==> config.mk <==
export PLATFORM = ihp-sg13g2
export DESIGN_NAME = audio_peak_meter
export DESIGN_NICKNAME = d
export VERILOG_FILES = /design/src/rtl/audio_peak_meter.sv
export SDC_FILE = /design/constraint.sdc
export NUM_CORES = 1
export LEC_CHECK = 0
export ABC_AREA = 1
export BUFFER_PORTS_ARGS = -buffer_cell sg13g2_buf_4
export CELL_PAD_IN_SITES_DETAIL_PLACEMENT = 0
export CELL_PAD_IN_SITES_GLOBAL_PLACEMENT = 1
export CORE_ASPECT_RATIO = 0.8
export CORE_UTILIZATION = 39
export DETAILED_ROUTE_END_ITERATION = 10
export PLACE_DENSITY_LB_ADDON = 0.1
export SLEW_MARGIN = 40
export SYNTH_ARGS = -nofsm -noshare
export SYNTH_HDL_FRONTEND = slang
export SYNTH_SLANG_ARGS = --single-unit
==> constraint.sdc <==
create_clock -name clk -period 5.1 [get_ports clk]
set_input_delay 0.765 -clock clk [delete_from_list [all_inputs] [get_ports clk]]
set_output_delay 0.765 -clock clk [all_outputs]
set_load 0.05 [all_outputs]
==> src/rtl/audio_peak_meter.sv <==
// Audio peak meter: per-window peak magnitude with peak-hold and halving decay,
// producing an 8-bit level word for the LED bar-graph stage.
module audio_peak_meter #(
    parameter int unsigned SAMPLE_W       = 16,
    parameter int unsigned WINDOW_SAMPLES = 1024,
    parameter int unsigned HOLD_WINDOWS   = 4
) (
    input  logic                       clk,
    input  logic                       reset,
    input  logic                       enable,
    input  logic signed [SAMPLE_W-1:0] sample_in,
    input  logic                       sample_valid,
    output logic [7:0]                 level_out,
    output logic                       level_valid
);

    localparam int unsigned MAG_W  = SAMPLE_W - 1;
    localparam int unsigned CNT_W  = (WINDOW_SAMPLES > 1) ? $clog2(WINDOW_SAMPLES) : 1;
    localparam int unsigned HOLD_W = (HOLD_WINDOWS > 0) ? $clog2(HOLD_WINDOWS + 1) : 1;

    localparam logic [CNT_W-1:0]  CNT_LAST  = CNT_W'(WINDOW_SAMPLES - 1);
    localparam logic [HOLD_W-1:0] HOLD_INIT = HOLD_W'(HOLD_WINDOWS);

    logic [MAG_W-1:0]  peak;
    logic [CNT_W-1:0]  count;
    logic [HOLD_W-1:0] hold;

    logic [MAG_W-1:0]  peak_n;
    logic [CNT_W-1:0]  count_n;
    logic [HOLD_W-1:0] hold_n;
    logic [7:0]        level_n;
    logic              valid_n;

    logic [MAG_W-1:0]  mag_c;
    logic [MAG_W-1:0]  merged_c;
    logic [7:0]        win_c;
    logic [7:0]        decay_c;
    logic              accept_c;
    logic              close_c;

    // Magnitude of the incoming sample; the most negative code saturates to all-ones.
    always_comb begin
        mag_c = sample_in[MAG_W-1:0];
        if (sample_in[SAMPLE_W-1]) begin
            if (sample_in[MAG_W-1:0] == '0) begin
                mag_c = '1;
            end else begin
                mag_c = ~sample_in[MAG_W-1:0] + MAG_W'(1);
            end
        end
    end

    // Window peak including the current sample, its level byte and the decayed level.
    always_comb begin
        merged_c = (mag_c > peak) ? mag_c : peak;
        win_c    = merged_c[MAG_W-1 -: 8];
        decay_c  = (win_c > (level_out >> 1)) ? win_c : (level_out >> 1);
        accept_c = sample_valid & enable;
        close_c  = accept_c & (count == CNT_LAST);
    end

    // Next-state: window accumulation and hold/decay display update at window close.
    always_comb begin
        peak_n  = peak;
        count_n = count;
        hold_n  = hold;
        level_n = level_out;
        valid_n = 1'b0;
        if (accept_c) begin
            if (close_c) begin
                count_n = '0;
                peak_n  = '0;
                valid_n = 1'b1;
                if (win_c >= level_out) begin
                    level_n = win_c;
                    hold_n  = HOLD_INIT;
                end else if (hold != '0) begin
                    hold_n = hold - HOLD_W'(1);
                end else begin
                    level_n = decay_c;
                end
            end else begin
                count_n = count + CNT_W'(1);
                peak_n  = merged_c;
            end
        end
    end

    // State and output registers with synchronous reset.
    always_ff @(posedge clk) begin
        if (reset) begin
            peak        <= '0;
            count       <= '0;
            hold        <= '0;
            level_out   <= '0;
            level_valid <= 1'b0;
        end else begin
            peak        <= peak_n;
            count       <= count_n;
            hold        <= hold_n;
            level_out   <= level_n;
            level_valid <= valid_n;
        end
    end

endmodule
==> results of run 1 <==
final cells by class:
class | instances | area share
timing repair buffer | 38 | 0.08181
sequential | 37 | 0.3096
clock inverter | 3 | 0.002789
clock buffer | 9 | 0.02231
tie | 37 | 0.04586
inverter | 62 | 0.05795
multi-input combinational | 328 | 0.4797
worst paths after layout:
| path | startpoint | depth (start not counted) | endpoint | slack, ns |
|---|---|---|---|---|
| min reg2reg | count[3]$_SDFFE_PP0P_ | 2 | count[3]$_SDFFE_PP0P_ | 0.31 |
| max reg2reg | peak[3]$_SDFFE_PP0P_ | 25 | level_out[4]$_SDFFE_PP0P_ | 2.83 |
| max | sample_in[0] | 33 | level_out[4]$_SDFFE_PP0P_ | 1.09 |
| min | count[3]$_SDFFE_PP0P_ | 2 | count[3]$_SDFFE_PP0P_ | 0.31 |
stage by stage:
| step | hold slack (ns) | total power, mW |
|---|---|---|
| final | 0.3096 | 0.6447 |
| after detailed placement | 0.2990 | 0.5080 |
| after global placement | 0.2938 | 0.5090 |
| after floorplan | 0.2789 | 0.4806 |
| after CTS | 0.3133 | 0.6528 |
| after global routing | 0.3258 | 0.6782 |
cell families (layout without fill, tap and decap cells):
group                     count (synthesis)  after routing
buffers and inverters                    72            112
and+or+nand+nor                         263            263
xor gates and xnor gates                 12             12
other                                     1             37
AOI/OAI and AO/OA                        53             53
DFF                                      37             37
cell usage in the layout (no fill, tap or decap):
cell type and count:
a21oi_1 25, a221oi_1 1, a22oi_1 10, and2_1 1
buf_1 10, buf_4 37, dfrbpq_1 37, inv_1 64
inv_2 1, nand2_1 124, nand2_2 19, nand2b_1 2
nand3_1 28, nand3b_1 1, nand4_1 4, nor2_1 53
nor2_2 3, nor2b_1 14, nor3_1 12, nor3_2 2
o21ai_1 17, tiehi 37, xnor2_1 7, xor2_1 5
registers in the layout (all words and copies together) (netlist names):
name,cells
hold,3
peak,15
level_out,8
count,10
level_valid,1
power breakdown:
group / internal (mW) / switching [mW] / total [mW]
logic: 0.0361 / 0.0629 / 0.0991
registers: 0.401 / 0.00384 / 0.405
clock network: 0.0665 / 0.0735 / 0.140
worst register-to-register path, stage delays in order (launching register included):
cell and delay, ns:
dfrbpq_1 0.20, inv_1 0.05, nand3_1 0.09, nand2_1 0.05, nand2_1 0.08, nor2b_1 0.07, nand2_1 0.05, nand2_1 0.04
nand2_1 0.05, nand2_1 0.05, nand2_2 0.05, nand2_2 0.05, nand2_2 0.09, buf_1 0.15, o21ai_1 0.26, inv_1 0.10
a22oi_1 0.11, nand2_2 0.07, nand2_2 0.04, nand2_2 0.05, nand2_2 0.05, nand2_2 0.07, buf_1 0.16, nand3_1 0.07
nand2_1 0.06, nor2_1 0.06
layer usage:
layer / track usage / wire, um / vias up / share of wire
Metal1: - / - / 1515 / -
Metal2: 0.1266 / 4450 / 1148 / 0.48
Metal3: 0.1119 / 4668 / 31 / 0.50
Metal4: 0.0003993 / 132 / 0 / 0.014
Metal5: 0 / 0 / - / 0
==> impl_results.md, run 1 <==
* Outcome: complete, no violations
* Initial antenna violation count at 0
* Via Count at 2694
* Minimum clock period at 4.008 ns
* Mux contribution to synthesized area at 0
* Area post-placement at around 0.0057 sq mm
* Cell variety after synth at 26
* Crit end category: flop
* # Max-Cap Violations at 0
* Horiz. Die Dim at 162.9 um
* Largest net degree at the start of global routing at 9
* Rel. slew slack at 0.8378
* Main synth FF type: dfrbpq_1
* GRT overflow at 0
* Non-filler cells, final at 514
* Leakage at 430.1 nW
* Fin nets at 533
* DIE AREA at 0.02236 sq mm
* CTS Sinks at 37
* Fillers at 807
* Number of max-slew violations in the final report at 0
* Hold Fails Final Rpt at 0
* HP Class: flop to flop
* Post-synth top cells: 124 x nand2_1, 61 x inv_1, 53 x nor2_1
* Post-CTS Setup Bufs at 0
* DRC viols at 0
* Pwr dens at about 110 mW/mm^2
* Gr usage total at 0.05958
* Footprint of the multi-input gates at around 0.0028 sq mm
* VDD IR max at approximately 0.0016 V
* Max-fanout violation count at 0
* Vias per inst at 5.241
* Largest area contributor in the netlist: dfrbpq_1
* Post-synthesis cell area at 0.005102 sq mm
* Period utilisation layout at 0.7859
* Area growth, synth to finish at 14.76%
* ANT cells at 0
* Syn_area_per_cell at roughly 12 sq um
* PnR worst setup slack at 1.092 ns
* Register area at roughly 0.0018 sq mm
* Register area share after synthesis at 0.3553
* Largest family of logic cells by synthesized area: simple AND/OR/NAND/NOR gates
* Worst path arrival time at slightly above 4 ns
* Core box area at around 0.013 sq mm
* Total I/O pin count at 29
* Slowest CP cell: nand4_1
* Initial Util at 0.4081
* Synth top area cells: dfrbpq_1 36%, nand2_1 18%, nor2_1 7.5%, inv_1 6.5%, nand3_1 5.0%
* Reg clk slew, reported paths at 0.05 ns
* # port buffers at 28
* Xor/xnor cell area share of the yosys netlist at 0.03414
* Top-area cell type share of the netlist area at 0.3553
* Critical path's largest stage delay at ~0.38 ns
* Critical path class: input pin to flop
* Worst endpoint required time at 5.21 ns
* Initial DRC count at between 100 and 150
* Compound-Gate Fraction of Synth Area at 0.09880
* Count of warnings emitted by yosys at 1
* Post-Route WL at 9250 um
* CTS Root Cell: buf_4
* Place WS at between 0.8 and 0.9 ns
* Delay-heaviest family, CP: simple AND/OR/NAND/NOR gates
* Die H at 137.3 um
* Share of cells above drive strength 1 at 0.1206
* Fmax at 0.2495 GHz
* Count leader, synth: nand2_1
* HPWL after DPL at 7479 um
* Clock Latency Late Sink at about 0.23 ns
* CTS max path bufs at 2
* # resized after CTS at 0
* CTS tree: done
* Tapcell count at 0
* Drt wl/cell at 18.00 um
* Site row count at 26
* Seq cells post-synth at 37
* H-tree depth at 3
* First-pass GRT wire length at 15440 um
* Placed insts at about 500
* Worst path bufs/invs at 5
* Sum Neg Setup Slack at 0 ns
* Drt pass-1 iters at 4
* Slew at the pin closest to its max-slew limit at 0.4066 ns
* Design area at 0.005855 sq mm
* Simple-gate portion of the synthesized area at 0.4175
* Skew final at roughly 0.009 ns
* Synth Instances at around 440
* GPL Wtd Cong at 0.4813
* RSZ-0062 raised after global routing: no
* Most frequent CP cell: nand2_1
* CP Max Fanout at 8
* Hold-fix buffers, CTS at 0
* Final setup vio count at 0
* Crit path launch type: input pin
* CTS buffer count at 9
* Final core utilization at 0.4684
* Post-route ant nets at 0
* Vias in the first global route at around 2.8k
Note: power is estimated with default switching activity, not from simulation.
==> inputs of run 2 (changes only) <==
ABC_AREA = 0   (was 1)
clock period = 3.7 ns   (was 5.1 ns; I/O delays follow)
==> run 2 against run 1 <==
Net effect: non-clock buffer count up 33; synthesized cell count up 18%; sequential share of layout area down 6.4 points; routed wire length up 50%; register-to-register slack worse by 1.9 ns; combinational power up 93%; count of clock-buffer cells in the layout unchanged; setup slack worse by 0.79 ns; synthesized area up 30%; global-route usage up 1.0 points; sequential cell count unchanged; clock skew down 0.0043 ns; critical endpoint is now level_out[2]$_SDFFE_PP0P_; largest power group unchanged.
==> impl_results.md, run 2 <==
* Outcome: complete, no violations
* RSZ-0062 raised after global routing: no
* Crit path cell chain: buf_4, nor4_2, nand2_1, o21ai_1, nand2b_1, o21ai_1, a221oi_1, a221oi_1, o21ai_1, buf_2, buf_2, buf_1, nand2b_1, a221oi_1, a221oi_1, a21o_2, buf_1, a21oi_2, a221oi_1
* Crit path launch type: input pin
* Area post-placement at 0.007122 sq mm
* Reg clk slew, reported paths at 0.03 ns
* VDD IR max at 0.003113 V
* Top-area cell type share of the netlist area at 0.2731
* Hold Path Depth at 2
* Place WS at -0.04998 ns
* Largest area contributor in the netlist: dfrbpq_1
* CTS max path bufs at 2
* Drt wl/cell at 23.59 um
* Wl on Metal2 at 7139 um
* Final setup vio count at 0
* Most frequent CP cell: a221oi_1
* Vias in the first global route at 3766
* Clock Latency Late Sink at 0.17 ns
* Rel. slew slack at 0.8369
* HP Start: peak[8]$_SDFFE_PP0P_
* First-pass GRT wire length at 22820 um
* Largest regs: peak (15), count (10), level_out (8)
* Metal3 WL post-DR at 6431 um
* Post-synthesis cell area at 0.006639 sq mm
* Drt pass-1 iters at 4
* CTS tree: done
* HP Class: flop to flop
* Cell variety after synth at 38
* PnR worst setup slack at 0.3026 ns
* Vias per inst at 6.349
* Synth top area cells: dfrbpq_1 27%, o21ai_1 6.7%, nor2_1 6.3%, a221oi_1 6.1%, a21oi_1 4.0%
* Period utilisation layout at 0.9182
* Worst Hold End: peak[8]$_SDFFE_PP0P_
* Max-fanout violation count at 0
* Horiz. Die Dim at roughly 180 um
* Post-route ant nets at 0
* Worst setup path start: sample_in[0]
* Worst Hold Margin at around 0.32 ns
* Pwr dens at 142.7 mW/mm^2
* Initial antenna violation count at 0
* CTS buffer count at 9
* H-tree depth at 3
* Commonest non-fill, non-tap cells in the layout: 58 x nor2_1, 49 x o21ai_1, 37 x dfrbpq_1, 37 x tiehi, 37 x buf_1
* GPL Wtd Cong at 0.4642
* Skew final at 0.004471 ns
* Count of warnings emitted by yosys at 1
* Total I/O pin count at 29
* Post-synth top cells: 58 x nor2_1, 49 x o21ai_1, 37 x dfrbpq_1
* Design area at 0.007368 sq mm
* Count leader, synth: nor2_1
* # Max-Cap Violations at 0
* Worst endpoint required time at around 3.7 ns
* Critical path's largest stage delay at roughly 0.34 ns
* Initial Util at 0.4025
* Via Count at 3746
* Fin nets at 609
* Slew at the pin closest to its max-slew limit at 0.4091 ns
* CTS Sinks at 37
* DRC viols at 0
* Max FFs per register at 15
* Seq cells post-synth at 37
* Worst path arrival time at 3.42 ns
* Critical R2R Launch: peak[1]$_SDFFE_PP0P_
* Synth Instances at 515
* Number of max-slew violations in the final report at 0
* Post-CTS Setup Bufs at 0
* DR top layer: Metal4
* Main synth FF type: dfrbpq_1
* Post-Route WL at around 14000 um
* GRT overflow at 0
* Fmax at 0.2943 GHz
* DIE AREA at ~0.027 sq mm
* CP Max Fanout at 8
* Share of cells above drive strength 1 at 0.09831
* Register area share after synthesis at 0.2731
* Critical path class: input pin to flop
* Sum Neg Setup Slack at 0 ns
* Syn_area_per_cell at 12.89 sq um
* Delay-heaviest family, CP: compound AO/OA/AOI/OAI gates
* Crit end category: flop
* Minimum clock period at ~3.4 ns
* Core box area at 0.01649 sq mm
* Fillers at approximately 1.1k
* Initial DRC count at 264
* Site row count at 30
* ANT cells at 0
* Reg2reg end: level_out[2]$_SDFFE_PP0P_
* # resized after CTS at 0
* Commonest non-fill, non-tap cell in the layout: nor2_1
* Largest net degree at the start of global routing at 9
* R2R depth at 18
* Area growth, synth to finish at 10.99%
* Die H at 151.7 um
* Gr usage total at 0.06965
* Tapcell count at 0
* Metal4 WL post-DR at 345 um
* Hold Fails Final Rpt at 0
* Worst path bufs/invs at 5
* Biggest register: peak
* Leakage at 593.3 nW
* CTS Root Cell: buf_8
* Hold-fix buffers, CTS at 0
* Slowest CP cell: nor4_2
* R2R Setup Slk at 0.90 ns
* # port buffers at 28
* HPWL after DPL at 11190 um
-- run 2: cell families after synthesis --
group / after synthesis / share of synthesized area
xor+xnor: 14 / 0.03061
compound gates: 145 / 0.2374
other cells: 1 / 0.001093
flops: 37 / 0.2731
simple gates: 228 / 0.3149
buf+inv: 75 / 0.1017
mux: 15 / 0.04127
-- run 2: layout make-up --
type / count / area [sq um] / share of cell area
Clock inverter: 3 / 16.33 / 0.002216
Clock buffer: 9 / 212.3 / 0.02881
Timing Repair Buffer: 71 / 743.9 / 0.1010
Multi-Input combinational cell: 402 / 4144 / 0.5624
Tie cell: 37 / 268.5 / 0.03644
Inverter: 31 / 170.6 / 0.02315
Sequential cell: 37 / 1813 / 0.2460
-- run 2: where the power goes --
| part | internal, mW | switching, mW |
|---|---|---|
| clock | 0.181 | 0.114 |
| sequential | 0.557 | 0.00848 |
| combinational | 0.0808 | 0.110 |
| total | 0.818 | 0.233 |
-- run 2: how the worst max path moves through the flow --
stage | to | depth (start not counted) | slack (ns)
3_5_place_dp | level_out[2]$_SDFFE_PP0P_ | 17 | -0.05
4_1_cts | level_out[2]$_SDFFE_PP0P_ | 17 | 0.13
5_1_grt | level_out[2]$_SDFFE_PP0P_ | 19 | 0.03
3_3_place_gp | level_out[3]$_SDFFE_PP0P_ | 17 | 0.19
6_report | level_out[2]$_SDFFE_PP0P_ | 19 | 0.30
2_1_floorplan | level_out[6]$_SDFFE_PP0P_ | 20 | 0.70
-- run 2: worst min-delay path, stage by stage (launching register included) --
cell and delay, ns:
dfrbpq_1 0.17, a22oi_1 0.07, nor2_1 0.04
-- run 2: metal layers --
layer,vias to the layer above,track usage
Metal5,-,0
Metal4,0,0
Metal3,91,0.1175
Metal2,1686,0.1662
Metal1,1969,-
-- run 2: through the flow --
step	std cells	utilization	power, mW
floorplan	551	-	0.7103
global placement	576	0.4318	0.7567
detailed placement	576	0.4318	0.7572
CTS	588	0.4457	1.059
global route	590	0.4468	1.104
finish	590	0.4468	1.051
